$ cat config.mk
export PLATFORM = asap7
export DESIGN_NAME = blink_tick_gen
export DESIGN_NICKNAME = d
export VERILOG_FILES = /design/src/rtl/blink_tick_gen.sv
export SDC_FILE = /design/constraint.sdc
export NUM_CORES = 1
export LEC_CHECK = 0
export ABC_AREA = 1
export BUFFER_PORTS_ARGS = -buffer_cell BUFx2_ASAP7_75t_R
export CAP_MARGIN = 20
export CORE_ASPECT_RATIO = 0.75
export CORE_MARGIN = 1.2
export CORE_UTILIZATION = 35
export CORNER = BC
export DETAILED_ROUTE_END_ITERATION = 16
export GPL_TIMING_DRIVEN = 0
export SYNTH_ARGS = -nofsm -noshare
export SYNTH_HDL_FRONTEND = slang
export SYNTH_SLANG_ARGS = --single-unit
export TNS_END_PERCENT = 5
$ cat constraint.sdc
# times in ps, capacitances in fF
create_clock -name clk -period 445 [get_ports clk]
set_input_delay 22.25 -clock clk [delete_from_list [all_inputs] [get_ports clk]]
set_output_delay 22.25 -clock clk [all_outputs]
set_load 1 [all_outputs]
$ cat src/rtl/blink_tick_gen.sv
// Programmable tick generator: emits a one-cycle tick every P clocks, either
// for a burst of N ticks followed by a done pulse, or continuously until stopped.
module blink_tick_gen #(
    parameter int          CNT_W      = 24,
    parameter int          BURST_W    = 8,
    parameter int unsigned DEF_PERIOD = 12_000_000
) (
    input  logic               clk,
    input  logic               rst_n,
    input  logic               cfg_valid,
    output logic               cfg_ready,
    input  logic [CNT_W-1:0]   cfg_period,
    input  logic [BURST_W-1:0] cfg_count,
    input  logic               start,
    input  logic               stop,
    output logic               tick,
    output logic               busy,
    output logic               done
);

    typedef enum logic [1:0] {
        IDLE,
        RUN,
        FINISH
    } state_t;

    state_t             state;
    logic [CNT_W-1:0]   period_q;
    logic [BURST_W-1:0] count_q;
    logic [CNT_W-1:0]   cnt_q;
    logic [BURST_W-1:0] tally_q;
    logic [CNT_W-1:0]   last_cnt;
    logic [BURST_W-1:0] tally_next;

    // A period of 0 behaves like 1; P-1 never underflows for P = 2^CNT_W-1.
    assign last_cnt   = (period_q == '0) ? '0 : period_q - CNT_W'(1);
    assign tally_next = tally_q + BURST_W'(1);

    assign cfg_ready = (state == IDLE);
    assign busy      = (state != IDLE);

    always_ff @(posedge clk) begin
        if (!rst_n) begin
            state    <= IDLE;
            period_q <= CNT_W'(DEF_PERIOD);
            count_q  <= '0;
            cnt_q    <= '0;
            tally_q  <= '0;
            tick     <= 1'b0;
            done     <= 1'b0;
        end else begin
            tick <= 1'b0;
            done <= 1'b0;
            case (state)
                IDLE: begin
                    if (cfg_valid) begin
                        period_q <= cfg_period;
                        count_q  <= cfg_count;
                    end
                    if (start && !stop) begin
                        state   <= RUN;
                        cnt_q   <= '0;
                        tally_q <= '0;
                    end
                end
                RUN: begin
                    if (stop) begin
                        state <= IDLE;
                    end else if (cnt_q == last_cnt) begin
                        cnt_q   <= '0;
                        tick    <= 1'b1;
                        tally_q <= tally_next;
                        if (count_q != '0 && tally_next == count_q) begin
                            state <= FINISH;
                        end
                    end else begin
                        cnt_q <= cnt_q + CNT_W'(1);
                    end
                end
                FINISH: begin
                    // Two cycles here: the final tick drains, then done pulses alone.
                    if (!done) begin
                        done <= 1'b1;
                    end else begin
                        state <= IDLE;
                    end
                end
                default: state <= IDLE;
            endcase
        end
    end

endmodule
Word level (Yosys, flattened, before mapping). Cells that the tools add are included.

Memories kept: 0. Memory bits (writable): 0. ROM bits: 0. Latch bits: 0. Logic and storage cells: 53. Input port bits: 37. Register bits: 68.

Add/sub/neg operators: 3. Div/mod/pow operators: 0. Mux-type cells: 17. Eq/ne operators: 10. Order comparisons: 0. $mul: 0. Reduce and logical (&&, ||, !) cells: 14. Shift-type cells: 0. Bitwise gates (word level): 2.

Operators by type and width (count): 24-bit 2-to-1 mux (4); 24-bit one-hot mux with 2 select lines (1); 24-bit by 1-bit adder with 24-bit output (second input constant) (1); 24-bit equality test (1); 24-bit zero test (1); 8-bit 2-to-1 mux (3); 24-bit by 1-bit subtractor with 24-bit output (second input constant) (1); 8-bit one-hot mux with 2 select lines (1); 2-bit 2-to-1 mux (5); 8-bit by 1-bit adder with 8-bit output (second input constant) (1); 8-bit equality test (1); 4-bit AND reduction (2); 8-bit nonzero test (1); 2-bit != test (second input constant) (3); 3-bit != test (second input constant) (2); 2-bit one-hot mux with 3 select lines (1); 2-bit AND reduction (2); 2-bit nonzero test (2); 3-bit AND reduction (1); 3-bit OR reduction (1); 2-bit by 1-bit equality test with 1-bit output (second input constant) (1); 2-bit equality test (second input constant) (1); 1-bit logical AND (2); 2-bit zero test (1); other kinds (4) (6).

Depth between registers and ports, before layout. Gate-level depths: netlist (run 1).

Word-level depth: 7. Gate-level depth with buffers: 18. Gate-level depth less buffers: 15.

Worst setup path after synthesis (run 1). No wires, ideal clock.

Kind: register to register. Start: register period_q[16]. End: register cnt_q[10]. Data arrival time: 336.7 ps. Setup time: 15.3 ps. Clock period less this slack: 352.0 ps. Stages on the path, launching flop included: 18. Slack: 93.0 ps. Buffers on the path: 3. Path through: DFFHQNx1 -> NAND2x2 -> NOR2x2 -> NAND2x1 -> INVx2 -> NAND2x2 -> BUFx12f -> OAI21x1 -> XOR2x2 -> NAND2x1 -> NOR2x1 -> NAND2x1 -> OAI21x1 -> BUFx6f -> NAND2x2 -> NAND2x2 -> BUFx12f -> NOR2x2.

Longest elaborated chain between the ends: 6. Elaborated cells between the ends (all ways): 7. Classes of those cells: add/sub (1); eq/ne (1); mux (4); reduce/logical (1).

Ends and longest elaborated chain: start: declaration (RTL line 28) `logic [CNT_W-1:0] period_q;`; start signal: assignment (RTL line 45) `period_q <= CNT_W'(DEF_PERIOD);`; start signal: assignment (RTL line 57) `period_q <= cfg_period;`; 24-bit by 1-bit subtractor with 24-bit output / 24-bit zero test (equally long branches) (RTL line 36) `assign last_cnt = (period_q == '0) ? '0 : period_q - CNT_W'(1);`; 24-bit 2-to-1 mux (*) (RTL line 36); 24-bit equality test (*) (RTL line 69) `end else if (cnt_q == last_cnt) begin`; 24-bit 2-to-1 mux (*) (RTL line 69); 24-bit 2-to-1 mux (*) (RTL line 67) `if (stop) begin`; 24-bit one-hot mux with 2 select lines (*) (RTL line 54) `case (state)`; end signal: assignment (RTL line 77) `cnt_q <= cnt_q + CNT_W'(1);`; end: declaration (RTL line 30) `logic [CNT_W-1:0] cnt_q;`.

Mark *: on every way between the ends. The rest lies on a longest branch, timed or not. The select of a mux whose other input is x is not followed. A chain may end at the register's enable or synchronous reset.

Final worst setup path (run 1).
Start: register period_q[3]. End: register cnt_q[14].

Same word-level chain as after synthesis.

==> results of run 1 <==
worst min path at each step:
stage | slack (ps) | depth (start not counted) | endpoint
finish | 7 | 3 | cnt_q[15]
global route | 5 | 3 | cnt_q[15]
CTS | 6 | 4 | period_q[20]
detailed placement | 39 | 2 | period_q[7]
global placement | 39 | 2 | period_q[15]
floorplan | 28 | 1 | count_q[0]
placed cells by master, fill, tap and decap left out, types with 8 or more instances in the layout:
cell and instances:
INVx1 88, BUFx2 108, AND2x2 21, XOR2x2 65, NAND2x2 9, NOR3x1 8
NAND2x1 76, NOR2x2 14, OA21x2 40, AO21x1 33, NOR2x1 64, NAND3x1 20
DFFHQNx1 68, AOI21x1 41, BUFx4 9, AND3x1 18, OAI21x1 28
registers in the layout, summed over array words and instances, names as in the netlist:
register	flops
cnt_q	24
period_q	24
count_q	8
tally_q	8
state	2
done	1
tick	1
per-stage QoR:
| stage | hold WS (ps) | power, W | instances |
|---|---|---|---|
| global placement | 39.3 | 0.000445 | 758 |
| detailed placement | 39.4 | 0.000446 | 758 |
| global route | 5.03 | 0.000676 | 828 |
| finish | 6.86 | 0.000656 | 828 |
| CTS | 5.83 | 0.000659 | 828 |
| floorplan | 27.8 | 0.000421 | 627 |
layout make-up:
cell class,instances,area [sq um],share of cell area (%)
buffer,19,1.85,2.10
multi-input combinational,451,50.5,57.3
clock buffer,11,1.59,1.80
sequential,68,19.8,22.5
tap,92,2.68,3.04
clock inverter,5,0.977,1.11
timing repair buffer,93,6.78,7.69
inverter,89,3.91,4.43
critical path, delay by kind of cell (launching register included):
kind | cells | cell delay, ps
flops | 1 | 54
buf+inv | 3 | 65
compound gates | 2 | 25
simple gates | 11 | 192
xor+xnor | 1 | 24
power by group through the flow:
| stage | logic [W] | clock network, W | registers, W |
|---|---|---|---|
| floorplan | 0.000157 | 0 | 0.000264 |
| global placement | 0.000179 | 0 | 0.000266 |
| detailed placement | 0.000180 | 0 | 0.000266 |
| CTS | 0.000190 | 0.000212 | 0.000257 |
| global route | 0.000199 | 0.000219 | 0.000258 |
| finish | 0.000190 | 0.000210 | 0.000257 |
synth_stat cells:
cell type	instances	share of area (%)
INVx1	88	5.1
OR4x1	4	0.54
NAND2x2	9	1.7
NOR3x1	8	1.7
INVx2	1	0.077
OR2x2	2	0.23
OAI21x1	28	4.3
AND5x1	1	0.15
AOI21x1	41	6.3
NOR2x1	64	7.4
AND2x2	21	2.4
AND4x1	3	0.40
NAND2x1	76	8.7
BUFx2	15	1.4
BUFx3	1	0.11
OR5x1	2	0.31
XOR2x2	65	14
AOI22x1	1	0.19
BUFx12f	2	0.69
NOR2x2	14	2.7
BUFx6f	1	0.19
AO21x1	33	3.8
DFFHQNx1	68	26
XNOR2x2	1	0.21
AND3x1	18	2.1
OA21x2	40	5.4
NAND3x1	20	4.2
logic make-up (layout without fill, tap and decap cells):
group	after synthesis	in the layout	synth area share (%)
and+or+nand+nor	242	242	32.5
DFF	68	68	26.1
AOI/OAI and AO/OA	143	143	19.9
xor gates and xnor gates	66	66	13.9
buffers and inverters	108	217	7.57
what timing repair did:
item	CTS	global route
hold buffers	54	0
setup buffers	0	0
endpoints found under the hold margin	32	0
layer usage:
layer / vias to the layer above / part of all wire (%)
M1: 2197 / -
M2: 2825 / 48
M3: 195 / 43
M4: 37 / 5.4
M5: 0 / 2.7
M6: 0 / 0
M7: - / 0
==> report_table.html, run 1 <==
<table>
<tr><th>Metric</th><th>Value</th></tr>
<tr><th colspan="2">Worst setup path</th></tr>
<tr><td>Launching element of the worst setup path</td><td>period_q[3]</td></tr>
<tr><td>Cell with the most instances on the worst path</td><td>NAND2x2</td></tr>
<tr><td>Data arrival at the endpoint of the critical path</td><td>431 ps</td></tr>
<tr><td>Cell depth of the worst flop-to-flop path</td><td>17</td></tr>
<tr><td>Critical path required time</td><td>485 ps</td></tr>
<tr><td>Kind of end point of the critical path</td><td>flip-flop</td></tr>
<tr><td>Startpoint of the most critical register-to-register path</td><td>period_q[3]</td></tr>
<tr><td>Slowest cell delay on critical path</td><td>54 ps</td></tr>
<tr><td>End of the worst register-to-register path</td><td>cnt_q[14]</td></tr>
<tr><td>Nature of the critical path startpoint</td><td>flip-flop</td></tr>
<tr><td>Critical setup path kind</td><td>flip-flop to flip-flop</td></tr>
<tr><td>Cell chain of the critical path</td><td>NAND2x1, NOR2x2, NAND2x2, NOR2x2, NAND2x2, BUFx12f, OAI21x1, XOR2x2, NAND2x1, NOR2x1, NAND2x1, OAI21x1, BUFx6f, NAND2x2, NAND2x2, BUFx12f, NOR2x2</td></tr>
<tr><td>Slowest cell on the critical path</td><td>DFFHQNx1</td></tr>
<tr><td>Worst-case register-to-register setup slack</td><td>53 ps</td></tr>
<tr><td>End point of the critical path</td><td>cnt_q[14]</td></tr>
<tr><td>Largest driver fanout on the critical path</td><td>10</td></tr>
<tr><th colspan="2">Pwr</th></tr>
<tr><td>Share of total power in sequential cells</td><td>39.1%</td></tr>
<tr><td>Clock power frac</td><td>31.9%</td></tr>
<tr><td>Switching power as a share of total power</td><td>33.5%</td></tr>
<tr><td>Cell internal pwr</td><td>0.000436 W</td></tr>
<tr><td>Total power density per cell area</td><td>7450 nW/um^2</td></tr>
<tr><td>Net switching power</td><td>0.000220 W</td></tr>
<tr><td>Worst IR Drop VDD</td><td>2.68 mV</td></tr>
<tr><td>Leakage dissipation</td><td>55.4 nW</td></tr>
<tr><td>Fraction of power consumed by combinational cells</td><td>28.9%</td></tr>
<tr><th colspan="2">Place</th></tr>
<tr><td>Quantity of I/O buffers inserted on ports</td><td>39</td></tr>
<tr><td>Final HPWL DP</td><td>1230 um</td></tr>
<tr><td>Standard cell area after detailed placement</td><td>81.6 sq um</td></tr>
<tr><td>Routability-driven placement congestion ratio</td><td>0.546</td></tr>
<tr><td>Worst setup slack before clock tree synthesis</td><td>58.1 ps</td></tr>
<tr><th colspan="2">Clock network</th></tr>
<tr><td>Clock tree from TritonCTS</td><td>done</td></tr>
<tr><td>Latest clock arrival within the worst-skew pair</td><td>50 ps</td></tr>
<tr><td>Reg clk slew, reported paths</td><td>21 ps</td></tr>
<tr><td>Number of gates given a new drive strength after cts</td><td>0</td></tr>
<tr><td>CTS Sinks</td><td>68</td></tr>
<tr><td>CTS H-tree lvls</td><td>3</td></tr>
<tr><td>Deepest clock path buffer count</td><td>2</td></tr>
<tr><td>Clock Tree Root</td><td>BUFx4</td></tr>
<tr><td>Total CTS buffers</td><td>9</td></tr>
<tr><th colspan="2">Final layout</th></tr>
<tr><td>Antenna cells</td><td>0</td></tr>
<tr><td>Layout fillers</td><td>1049</td></tr>
<tr><td>Share of the core filled with cells in the final layout</td><td>41.8%</td></tr>
<tr><td>Post-route design area</td><td>88.1 sq um</td></tr>
<tr><td>NumNets Final</td><td>768</td></tr>
<tr><td>Share of layout cells above drive strength 1</td><td>38.2%</td></tr>
<tr><td>Syn-to-layout area delta</td><td>15.8%</td></tr>
<tr><th colspan="2">Detailed routing</th></tr>
<tr><td>WL per Instance</td><td>1.81 um</td></tr>
<tr><td>Sum of routed wire segments on M2</td><td>726 um</td></tr>
<tr><td>Count of nets left with antenna violations after detail routing</td><td>0</td></tr>
<tr><td>Vias per inst</td><td>6.35</td></tr>
<tr><td>Total via count after detailed routing</td><td>5254</td></tr>
<tr><td>DR DRC count</td><td>0</td></tr>
<tr><td>Sum of M3 wire segment lengths after detailed routing</td><td>649 um</td></tr>
<tr><td>Iteration count of the initial detailed-routing pass</td><td>4</td></tr>
<tr><td>Post-Route WL</td><td>1500 um</td></tr>
<tr><td>DR WL M4</td><td>81 um</td></tr>
<tr><td>Iteration-0 DRC count of the detailed router</td><td>54</td></tr>
<tr><th colspan="2">Synthesis</th></tr>
<tr><td>Synthesized flop and latch total</td><td>68</td></tr>
<tr><td>Post-Synthesis Cell Area</td><td>76.1 sq um</td></tr>
<tr><td>Number of nets produced by synthesis</td><td>664</td></tr>
<tr><td>Gate count of the mapped netlist</td><td>627</td></tr>
<tr><td>Yosys warns</td><td>1</td></tr>
<tr><td>Synthesized area per cell</td><td>0.121 sq um</td></tr>
<tr><td>Number of different library cells in the post-synthesis netlist</td><td>27</td></tr>
<tr><td>Sequential-to-total area share from yosys stat</td><td>26.1%</td></tr>
<tr><th colspan="2">STA</th></tr>
<tr><td>Endpoints failing hold</td><td>0</td></tr>
<tr><td>Setup TNS</td><td>0 ps</td></tr>
<tr><td>RSZ-0062 raised after global routing</td><td>no</td></tr>
<tr><td>Post-route clock period utilization</td><td>88.0%</td></tr>
<tr><td>Worst slew margin relative to its limit</td><td>77.9%</td></tr>
<tr><td>Post-route minimum period</td><td>392 ps</td></tr>
<tr><td>Top achievable clock speed</td><td>2550 MHz</td></tr>
<tr><td>Final worst setup slack</td><td>53.4 ps</td></tr>
<tr><td>Number of failing setup endpoints in the final timing report</td><td>0</td></tr>
<tr><td>Slew at the pin closest to its max-slew limit</td><td>70.6 ps</td></tr>
<tr><td>Maximum clock skew at final layout</td><td>3.75 ps</td></tr>
<tr><td>Max Slew Vio Count</td><td>0</td></tr>
<tr><th colspan="2">GRT</th></tr>
<tr><td>Number of global-route vias before repair</td><td>4941</td></tr>
<tr><td>GRT M3 Usage</td><td>11.6%</td></tr>
<tr><td>Largest net degree at the start of global routing</td><td>15</td></tr>
<tr><td>Global routing's busiest layer</td><td>M2</td></tr>
<tr><td>Remaining global-route overflow</td><td>0</td></tr>
<tr><td>GRT Resource Usage Total</td><td>6.47%</td></tr>
<tr><td>Global routing M4 resource utilization</td><td>1.86%</td></tr>
<tr><td>Global-route wire length before repair</td><td>2420 um</td></tr>
<tr><td>GR Util M2</td><td>16.4%</td></tr>
<tr><th colspan="2">Status</th></tr>
<tr><td>Status</td><td>complete, no violations</td></tr>
<tr><th colspan="2">Die</th></tr>
<tr><td>Effective utilization at floorplan</td><td>36.1%</td></tr>
<tr><td>Die Span Y</td><td>15.2 um</td></tr>
<tr><td>Number of I/O pins</td><td>41</td></tr>
<tr><td>CORE AREA</td><td>211 sq um</td></tr>
<tr><td>Number of rows in the core area</td><td>46</td></tr>
<tr><td>Die W</td><td>19.4 um</td></tr>
<tr><td>Die area</td><td>295 sq um</td></tr>
<tr><th colspan="2">Flow run</th></tr>
<tr><td>Maximum Capacitance Violations</td><td>0</td></tr>
<tr><th colspan="2">Min path</th></tr>
<tr><td>Class of the most critical hold timing path</td><td>primary input to flip-flop</td></tr>
<tr><td>Startpoint of the most critical hold path</td><td>rst_n</td></tr>
</table>
Power figures use the tool's default switching activity.
==> run 2: changes to the inputs <==
CORE_MARGIN = 3   (was 1.2)
REMOVE_ABC_BUFFERS = 1   (was default)
==> run 2 against run 1 <==
Maximum frequency down 6.0%. Sequential power about the same. Highest routed layer unchanged. Clock power down 19%. Via count down 3.0%. Sequential share of layout area up 0.39 points. Largest cell class unchanged. First-iteration DRC count down 17%. Critical path type unchanged. Hold slack better by 2.8 ps. Clock skew down 0.079 ps. Utilization down 0.72 points.
==> report_table.html, run 2 (synthesis results as in run 1) <==
<table>
<tr><th>Metric</th><th>Value</th></tr>
<tr><th colspan="2">Status</th></tr>
<tr><td>Status</td><td>complete, no violations</td></tr>
<tr><th colspan="2">Worst setup path</th></tr>
<tr><td>Cell chain of the critical path</td><td>NAND2x1, NOR2x2, NAND2x2, NOR2x2, NAND2x2, BUFx6f, BUFx3, NAND2x1, XOR2x2, NAND2x1, NOR2x1, NAND3x1, OAI21x1, NAND2x2, NAND2x2, BUFx6f, NOR2x1</td></tr>
<tr><td>Data arrival at the endpoint of the critical path</td><td>454 ps</td></tr>
<tr><td>Nature of the critical path startpoint</td><td>flip-flop</td></tr>
<tr><td>Kind of end point of the critical path</td><td>flip-flop</td></tr>
<tr><td>Worst Path Buf+Inv</td><td>3</td></tr>
<tr><td>Critical setup path kind</td><td>flip-flop to flip-flop</td></tr>
<tr><td>Startpoint of the most critical register-to-register path</td><td>period_q[3]</td></tr>
<tr><td>Worst-case register-to-register setup slack</td><td>29 ps</td></tr>
<tr><td>Cell with the most instances on the worst path</td><td>NAND2x2</td></tr>
<tr><td>End of the worst register-to-register path</td><td>cnt_q[5]</td></tr>
<tr><td>Cell family contributing the most delay on the critical path</td><td>simple AND/OR/NAND/NOR gates</td></tr>
<tr><td>Largest driver fanout on the critical path</td><td>14</td></tr>
<tr><td>Cell depth of the worst flop-to-flop path</td><td>17</td></tr>
<tr><td>Critical path required time</td><td>482 ps</td></tr>
<tr><td>Slowest cell delay on critical path</td><td>53 ps</td></tr>
<tr><td>Slowest cell on the critical path</td><td>DFFHQNx1</td></tr>
<tr><th colspan="2">Pwr</th></tr>
<tr><td>Leakage dissipation</td><td>54.6 nW</td></tr>
<tr><td>Power, Total</td><td>0.000615 W</td></tr>
<tr><td>Worst IR Drop VDD</td><td>1.98 mV</td></tr>
<tr><td>Total power density per cell area</td><td>7100 nW/um^2</td></tr>
<tr><th colspan="2">STA</th></tr>
<tr><td>Top achievable clock speed</td><td>2400 MHz</td></tr>
<tr><td>Maximum clock skew at final layout</td><td>3.67 ps</td></tr>
<tr><td>Slew at the pin closest to its max-slew limit</td><td>228 ps</td></tr>
<tr><td>Worst slew margin relative to its limit</td><td>28.6%</td></tr>
<tr><td>Final worst setup slack</td><td>28.6 ps</td></tr>
<tr><td>RSZ-0062 raised after global routing</td><td>no</td></tr>
<tr><td>Post-route minimum period</td><td>416 ps</td></tr>
<tr><td>Post-route clock period utilization</td><td>93.6%</td></tr>
<tr><td>Endpoints failing hold</td><td>0</td></tr>
<tr><td>Max Slew Vio Count</td><td>0</td></tr>
<tr><td>Number of failing setup endpoints in the final timing report</td><td>0</td></tr>
<tr><th colspan="2">Detailed routing</th></tr>
<tr><td>WL per Instance</td><td>1.82 um</td></tr>
<tr><td>Post-Route WL</td><td>1490 um</td></tr>
<tr><td>Total via count after detailed routing</td><td>5094</td></tr>
<tr><td>DR DRC count</td><td>0</td></tr>
<tr><td>Count of nets left with antenna violations after detail routing</td><td>0</td></tr>
<tr><td>Vias per inst</td><td>6.23</td></tr>
<tr><td>Iteration count of the initial detailed-routing pass</td><td>4</td></tr>
<tr><td>Iteration-0 DRC count of the detailed router</td><td>45</td></tr>
<tr><th colspan="2">GRT</th></tr>
<tr><td>Remaining global-route overflow</td><td>0</td></tr>
<tr><td>Largest net degree at the start of global routing</td><td>40</td></tr>
<tr><td>GRT Resource Usage Total</td><td>4.28%</td></tr>
<tr><td>Number of global-route vias before repair</td><td>4928</td></tr>
<tr><td>Global-route wire length before repair</td><td>2400 um</td></tr>
<tr><th colspan="2">Final layout</th></tr>
<tr><td>Share of the core filled with cells in the final layout</td><td>41.1%</td></tr>
<tr><td>Top flop regs</td><td>cnt_q (24), period_q (24)</td></tr>
<tr><td>Antenna cells</td><td>0</td></tr>
<tr><td>Share of layout cells above drive strength 1</td><td>37.3%</td></tr>
<tr><td>Most frequent standard cell in the layout excluding fill and tap cells</td><td>BUFx2</td></tr>
<tr><td>Syn-to-layout area delta</td><td>13.8%</td></tr>
<tr><td>Layout fillers</td><td>1020</td></tr>
<tr><td>Most frequent cells in the layout</td><td>BUFx2, INVx1, NAND2x1</td></tr>
<tr><td>NumNets Final</td><td>759</td></tr>
<tr><th colspan="2">Clock network</th></tr>
<tr><td>CTS Sinks</td><td>68</td></tr>
<tr><td>Deepest clock path buffer count</td><td>2</td></tr>
<tr><td>Clock tree from TritonCTS</td><td>done</td></tr>
<tr><td>Reg clk slew, reported paths</td><td>18 ps</td></tr>
<tr><td>Latest clock arrival within the worst-skew pair</td><td>48 ps</td></tr>
<tr><td>CTS H-tree lvls</td><td>3</td></tr>
<tr><td>Clock Tree Root</td><td>BUFx4</td></tr>
<tr><td>Total CTS buffers</td><td>9</td></tr>
<tr><th colspan="2">Place</th></tr>
<tr><td>Quantity of I/O buffers inserted on ports</td><td>40</td></tr>
<tr><td>Routability-driven placement congestion ratio</td><td>0.540</td></tr>
<tr><td>Worst setup slack before clock tree synthesis</td><td>-11.7 ps</td></tr>
<tr><td>Final HPWL DP</td><td>1200 um</td></tr>
<tr><th colspan="2">Min path</th></tr>
<tr><td>Startpoint of the most critical hold path</td><td>cfg_period[11]</td></tr>
<tr><td>Class of the most critical hold timing path</td><td>primary input to flip-flop</td></tr>
<tr><td>Hold Path Stages</td><td>4</td></tr>
<tr><td>Worst Hold Endpoint</td><td>period_q[11]</td></tr>
<tr><th colspan="2">Flow run</th></tr>
<tr><td>Maximum Capacitance Violations</td><td>0</td></tr>
<tr><th colspan="2">Die</th></tr>
<tr><td>CORE AREA</td><td>211 sq um</td></tr>
<tr><td>Number of rows in the core area</td><td>46</td></tr>
<tr><td>Die area</td><td>432 sq um</td></tr>
<tr><td>Number of I/O pins</td><td>41</td></tr>
<tr><td>Die W</td><td>23.0 um</td></tr>
<tr><td>Die Span Y</td><td>18.8 um</td></tr>
<tr><td>Effective utilization at floorplan</td><td>36.1%</td></tr>
</table>
run 2: cell count changes in the layout (fill, tap and decap cells not counted), sizes merged:
cell	previous run	this run
INV	92	89
BUF	123	118
CKINVDC	2	0
run 2: worst reg2reg max path: stages, from the launching register on:
cell,delay (ps)
DFFHQNx1,53
NAND2x1,20
NOR2x2,13
NAND2x2,26
NOR2x2,38
NAND2x2,24
BUFx6f,19
BUFx3,18
NAND2x1,8
XOR2x2,22
NAND2x1,9
NOR2x1,11
NAND3x1,18
OAI21x1,38
NAND2x2,35
NAND2x2,14
BUFx6f,24
NOR2x1,16
run 2: repair_timing:
item,in CTS,in global routing
hold buffers,54,0
pin swaps,1,1
resized for setup,0,0
gates cloned,0,0
setup buffers,5,3
endpoints found under the setup margin,18,18
endpoints found under the hold margin,32,0
run 2: worst max path at each step:
stage	startpoint	to	cells past startpoint
2_1_floorplan	period_q[3]	cnt_q[0]	14
6_report	period_q[3]	cnt_q[5]	17
3_5_place_dp	period_q[6]	cnt_q[2]	15
4_1_cts	period_q[6]	cnt_q[2]	16
3_3_place_gp	period_q[3]	cnt_q[8]	15
5_1_grt	period_q[6]	cnt_q[5]	17
run 2: cell type report:
type                            count  area [sq um]  area share (%)
Sequential cell                    68          19.8            22.9
Timing Repair Buffer              103          7.99            9.23
Tap cell                           92          2.68            3.10
Clock buffer                       15          1.69            1.95
Multi-Input combinational cell    451          50.5            58.3
Inverter                           89          3.91            4.51
run 2: layer usage:
metal | routed length (um) | part of all wire [%] | track usage (%) | up-vias
M1 | - | - | - | 2178
M6 | 0 | 0 | 0 | 0
M7 | 0 | 0 | 0 | -
M3 | 627 | 42 | 7.53 | 156
M4 | 121 | 8.1 | 1.81 | 39
M5 | 48 | 3.2 | 1.22 | 0
M2 | 691 | 46 | 10.3 | 2721
run 2: power breakdown:
group          total [W]  internal (W)  switching (W)
sequential      0.000258      0.000243      0.0000148
combinational   0.000187     0.0000897      0.0000969
clock           0.000170     0.0000875      0.0000829
run 2: through the flow:
stage               area, sq um  setup TNS [ps]  std cells  hold slack, ps
floorplan                  74.2               0        608            21.0
global placement           79.8            -101        740            39.4
detailed placement         79.8            -180        740            39.5
CTS                        86.0               0        814            7.91
global route               86.6               0        818            6.16
finish                     86.6               0        818            9.63
==> run 3: changes to the inputs <==
ABC_AREA = default   (was 1)
==> run 3 against run 2 <==
Clock skew fell by 0.21 ps. Setup slack better by 45 ps. Flip-flop and latch count did not move. Non-clock buffer count fell by 29. Design area fell by 9.6%. Area after synthesis decreased by 5.8%. Cell count is 13% lower. First-iteration DRC count rose to 4.4 times the previous value. Utilization is 2.0 points lower. Wire length grew 8.5%. Hold slack lost 6.5 ps. Largest cell class unchanged. Highest routed layer unchanged.
==> report_table.html, run 3 <==
<table>
<tr><th>Metric</th><th>Value</th></tr>
<tr><th colspan="2">Status</th></tr>
<tr><td>Status</td><td>complete, no violations</td></tr>
<tr><th colspan="2">Worst setup path</th></tr>
<tr><td>Startpoint of the most critical register-to-register path</td><td>period_q[1]</td></tr>
<tr><td>Nature of the critical path startpoint</td><td>flip-flop</td></tr>
<tr><td>Slowest cell on the critical path</td><td>DFFHQNx1</td></tr>
<tr><td>Cell with the most instances on the worst path</td><td>XNOR2x2</td></tr>
<tr><td>Cell chain of the critical path</td><td>AND4x2, AND5x2, XNOR2x2, XNOR2x2, OR4x1, AO221x1, OR3x1, OR5x1, OAI21x1</td></tr>
<tr><td>Launching element of the worst setup path</td><td>period_q[1]</td></tr>
<tr><td>Data arrival at the endpoint of the critical path</td><td>408 ps</td></tr>
<tr><td>Slowest cell delay on critical path</td><td>61 ps</td></tr>
<tr><td>Critical path required time</td><td>482 ps</td></tr>
<tr><td>Worst-case register-to-register setup slack</td><td>74 ps</td></tr>
<tr><td>Largest driver fanout on the critical path</td><td>15</td></tr>
<tr><td>Critical setup path kind</td><td>flip-flop to flip-flop</td></tr>
<tr><td>Kind of end point of the critical path</td><td>flip-flop</td></tr>
<tr><th colspan="2">Detailed routing</th></tr>
<tr><td>Iteration-0 DRC count of the detailed router</td><td>196</td></tr>
<tr><td>DR WL M4</td><td>165 um</td></tr>
<tr><td>Post-Route WL</td><td>1620 um</td></tr>
<tr><td>Count of nets left with antenna violations after detail routing</td><td>0</td></tr>
<tr><td>Sum of routed wire segments on M2</td><td>680 um</td></tr>
<tr><td>Vias per inst</td><td>7.73</td></tr>
<tr><td>Sum of M3 wire segment lengths after detailed routing</td><td>709 um</td></tr>
<tr><td>Total via count after detailed routing</td><td>5485</td></tr>
<tr><td>WL per Instance</td><td>2.28 um</td></tr>
<tr><td>Iteration count of the initial detailed-routing pass</td><td>4</td></tr>
<tr><td>DR DRC count</td><td>0</td></tr>
<tr><th colspan="2">Clock network</th></tr>
<tr><td>Total CTS buffers</td><td>9</td></tr>
<tr><td>Number of gates given a new drive strength after cts</td><td>0</td></tr>
<tr><td>Clock Tree Root</td><td>BUFx4</td></tr>
<tr><td>Post-CTS Repair Setup Buffers</td><td>0</td></tr>
<tr><td>Reg clk slew, reported paths</td><td>19 ps</td></tr>
<tr><td>CTS H-tree lvls</td><td>3</td></tr>
<tr><td>Deepest clock path buffer count</td><td>2</td></tr>
<tr><td>Clock tree from TritonCTS</td><td>done</td></tr>
<tr><td>CTS Sinks</td><td>68</td></tr>
<tr><td>Latest clock arrival within the worst-skew pair</td><td>49 ps</td></tr>
<tr><th colspan="2">Synthesis</th></tr>
<tr><td>Yosys warns</td><td>1</td></tr>
<tr><td>List of most frequent post-synthesis cells</td><td>DFFHQNx1, NAND2x1, INVx1, AO21x1</td></tr>
<tr><td>Main area contributors after synthesis</td><td>DFFHQNx1, XNOR2x2, NAND2x1</td></tr>
<tr><td>Synthesized flop and latch total</td><td>68</td></tr>
<tr><td>Top cell type by total area after synthesis</td><td>DFFHQNx1</td></tr>
<tr><td>Gate count of the mapped netlist</td><td>569</td></tr>
<tr><td>Proportion of synthesized flip-flops having asynchronous set or reset</td><td>0%</td></tr>
<tr><td>Sequential-to-total area share from yosys stat</td><td>27.7%</td></tr>
<tr><td>Number of different library cells in the post-synthesis netlist</td><td>43</td></tr>
<tr><td>Most common cell in the netlist</td><td>DFFHQNx1</td></tr>
<tr><td>Dominant register cell in the synthesized netlist</td><td>DFFHQNx1</td></tr>
<tr><td>Synthesized area per cell</td><td>0.126 sq um</td></tr>
<tr><td>Top-area cell type share of the netlist area</td><td>27.7%</td></tr>
<tr><td>Post-Synthesis Cell Area</td><td>71.7 sq um</td></tr>
<tr><th colspan="2">Pwr</th></tr>
<tr><td>Leakage dissipation</td><td>49.8 nW</td></tr>
<tr><td>Worst IR Drop VDD</td><td>1.84 mV</td></tr>
<tr><td>Total power density per cell area</td><td>7130 nW/um^2</td></tr>
<tr><th colspan="2">STA</th></tr>
<tr><td>Maximum clock skew at final layout</td><td>3.46 ps</td></tr>
<tr><td>Post-route clock period utilization</td><td>83.4%</td></tr>
<tr><td>Max Slew Vio Count</td><td>0</td></tr>
<tr><td>Final worst setup slack</td><td>73.7 ps</td></tr>
<tr><td>RSZ-0062 raised after global routing</td><td>no</td></tr>
<tr><td>Top achievable clock speed</td><td>2690 MHz</td></tr>
<tr><td>Slew at the pin closest to its max-slew limit</td><td>136 ps</td></tr>
<tr><td>Number of failing setup endpoints in the final timing report</td><td>0</td></tr>
<tr><td>Worst slew margin relative to its limit</td><td>57.5%</td></tr>
<tr><td>Endpoints failing hold</td><td>0</td></tr>
<tr><td>Post-route minimum period</td><td>371 ps</td></tr>
<tr><td>Setup TNS</td><td>0 ps</td></tr>
<tr><th colspan="2">Final layout</th></tr>
<tr><td>Most frequent standard cell in the layout excluding fill and tap cells</td><td>BUFx2</td></tr>
<tr><td>Syn-to-layout area delta</td><td>9.19%</td></tr>
<tr><td>NumNets Final</td><td>652</td></tr>
<tr><td>Top flop regs</td><td>cnt_q (24), period_q (24)</td></tr>
<tr><td>Layout fillers</td><td>977</td></tr>
<tr><td>Share of layout cells above drive strength 1</td><td>39.5%</td></tr>
<tr><td>Antenna cells</td><td>0</td></tr>
<tr><td>Most frequent cells in the layout</td><td>BUFx2, DFFHQNx1, NAND2x1</td></tr>
<tr><th colspan="2">GRT</th></tr>
<tr><td>Global-route wire length before repair</td><td>2510 um</td></tr>
<tr><td>Number of global-route vias before repair</td><td>4958</td></tr>
<tr><td>GRT Resource Usage Total</td><td>4.65%</td></tr>
<tr><td>Remaining global-route overflow</td><td>0</td></tr>
<tr><td>Largest net degree at the start of global routing</td><td>49</td></tr>
<tr><th colspan="2">Flow run</th></tr>
<tr><td>Maximum Capacitance Violations</td><td>0</td></tr>
<tr><th colspan="2">Place</th></tr>
<tr><td>Worst setup slack before clock tree synthesis</td><td>74.1 ps</td></tr>
<tr><td>Final HPWL DP</td><td>1220 um</td></tr>
<tr><td>Routability-driven placement congestion ratio</td><td>0.566</td></tr>
<tr><td>Quantity of I/O buffers inserted on ports</td><td>40</td></tr>
<tr><th colspan="2">Die</th></tr>
<tr><td>Die W</td><td>22.5 um</td></tr>
<tr><td>Number of I/O pins</td><td>41</td></tr>
<tr><td>Effective utilization at floorplan</td><td>35.8%</td></tr>
<tr><td>Die Span Y</td><td>18.4 um</td></tr>
<tr><td>CORE AREA</td><td>200 sq um</td></tr>
<tr><td>Die area</td><td>414 sq um</td></tr>
<tr><td>Number of rows in the core area</td><td>45</td></tr>
<tr><th colspan="2">Min path</th></tr>
<tr><td>Class of the most critical hold timing path</td><td>primary input to flip-flop</td></tr>
<tr><td>Startpoint of the most critical hold path</td><td>cfg_period[4]</td></tr>
</table>
==> run 3: changes by cell type in the layout (fill, tap and decap cells not counted), moves of 23 or more <==
cell     change
XOR2x2      -54
NOR2x1      -49
INVx1       -41
AOI21x1     -34
OA21x2      -32
OR3x1       +30
XNOR2x2     +29
OA211x2     +27
NAND2x1     -26
OR2x2       +24
BUFx2       -23
==> run 3: critical path: cells and delay by family (launching register included) <==
kind	cells	cell delay [ps]
XOR/XNOR	2	49
AND/OR/NAND/NOR	5	204
flip-flops	1	61
AO/OA/AOI/OAI	2	35
==> run 3: stage by stage <==
stage / hold WS [ps] / power (W) / area, sq um / std cells / util [%]
after floorplan: 21.8 / 0.000362 / 68.2 / 530 / -
after global placement: 38.5 / 0.000384 / 73.7 / 660 / 36.8
after detailed placement: 38.6 / 0.000386 / 74.2 / 662 / 37.1
after CTS: 0.0540 / 0.000561 / 78.2 / 709 / 39.1
after global routing: 0.103 / 0.000574 / 78.3 / 710 / 39.1
final: 3.09 / 0.000558 / 78.3 / 710 / 39.1
==> run 3: logic make-up after synthesis <==
family,after synthesis,synth area share [%]
compound gates,128,21.0
xor+xnor,43,9.66
buf+inv,86,7.75
flops,68,27.7
simple gates,244,34.0
==> run 3: path summary, 6_finish.rpt <==
path | endpoint | depth (start not counted)
worst min-delay path | period_q[4] | 3
worst max-delay path | tally_q[1] | 9
worst max register to register | tally_q[1] | 9
worst min register to register | done | 1
==> run 3: power by group <==
part	total, W	leakage [nW]	internal (W)	switching (W)
combinational	0.000126	37.7	0.0000669	0.0000594
clock	0.000174	1.36	0.0000802	0.0000935
sequential	0.000258	10.8	0.000241	0.0000169
total	0.000558	49.8	0.000388	0.000170
==> run 3: timing repair <==
action / CTS / global route
endpoints found under the hold margin: 31 / 1
hold buffers: 31 / 1
endpoints found under the setup margin: 0 / 0
==> run 3: layer usage <==
layer	track usage (%)	share of wire, %
M7	0	0
M6	0	0
M5	1.45	3.8
M4	2.24	10
M3	8.09	44
M2	11.0	42
==> run 3: layout make-up <==
class	instances	area (sq um)	share of cell area (%)
inverters	47	2.06	2.63
flip-flops and latches	68	19.8	25.3
multi-input cells	415	46.3	59.2
clock inverters	4	0.365	0.466
well taps	90	2.62	3.35
repair buffers	74	5.72	7.30
clock buffers	12	1.39	1.77
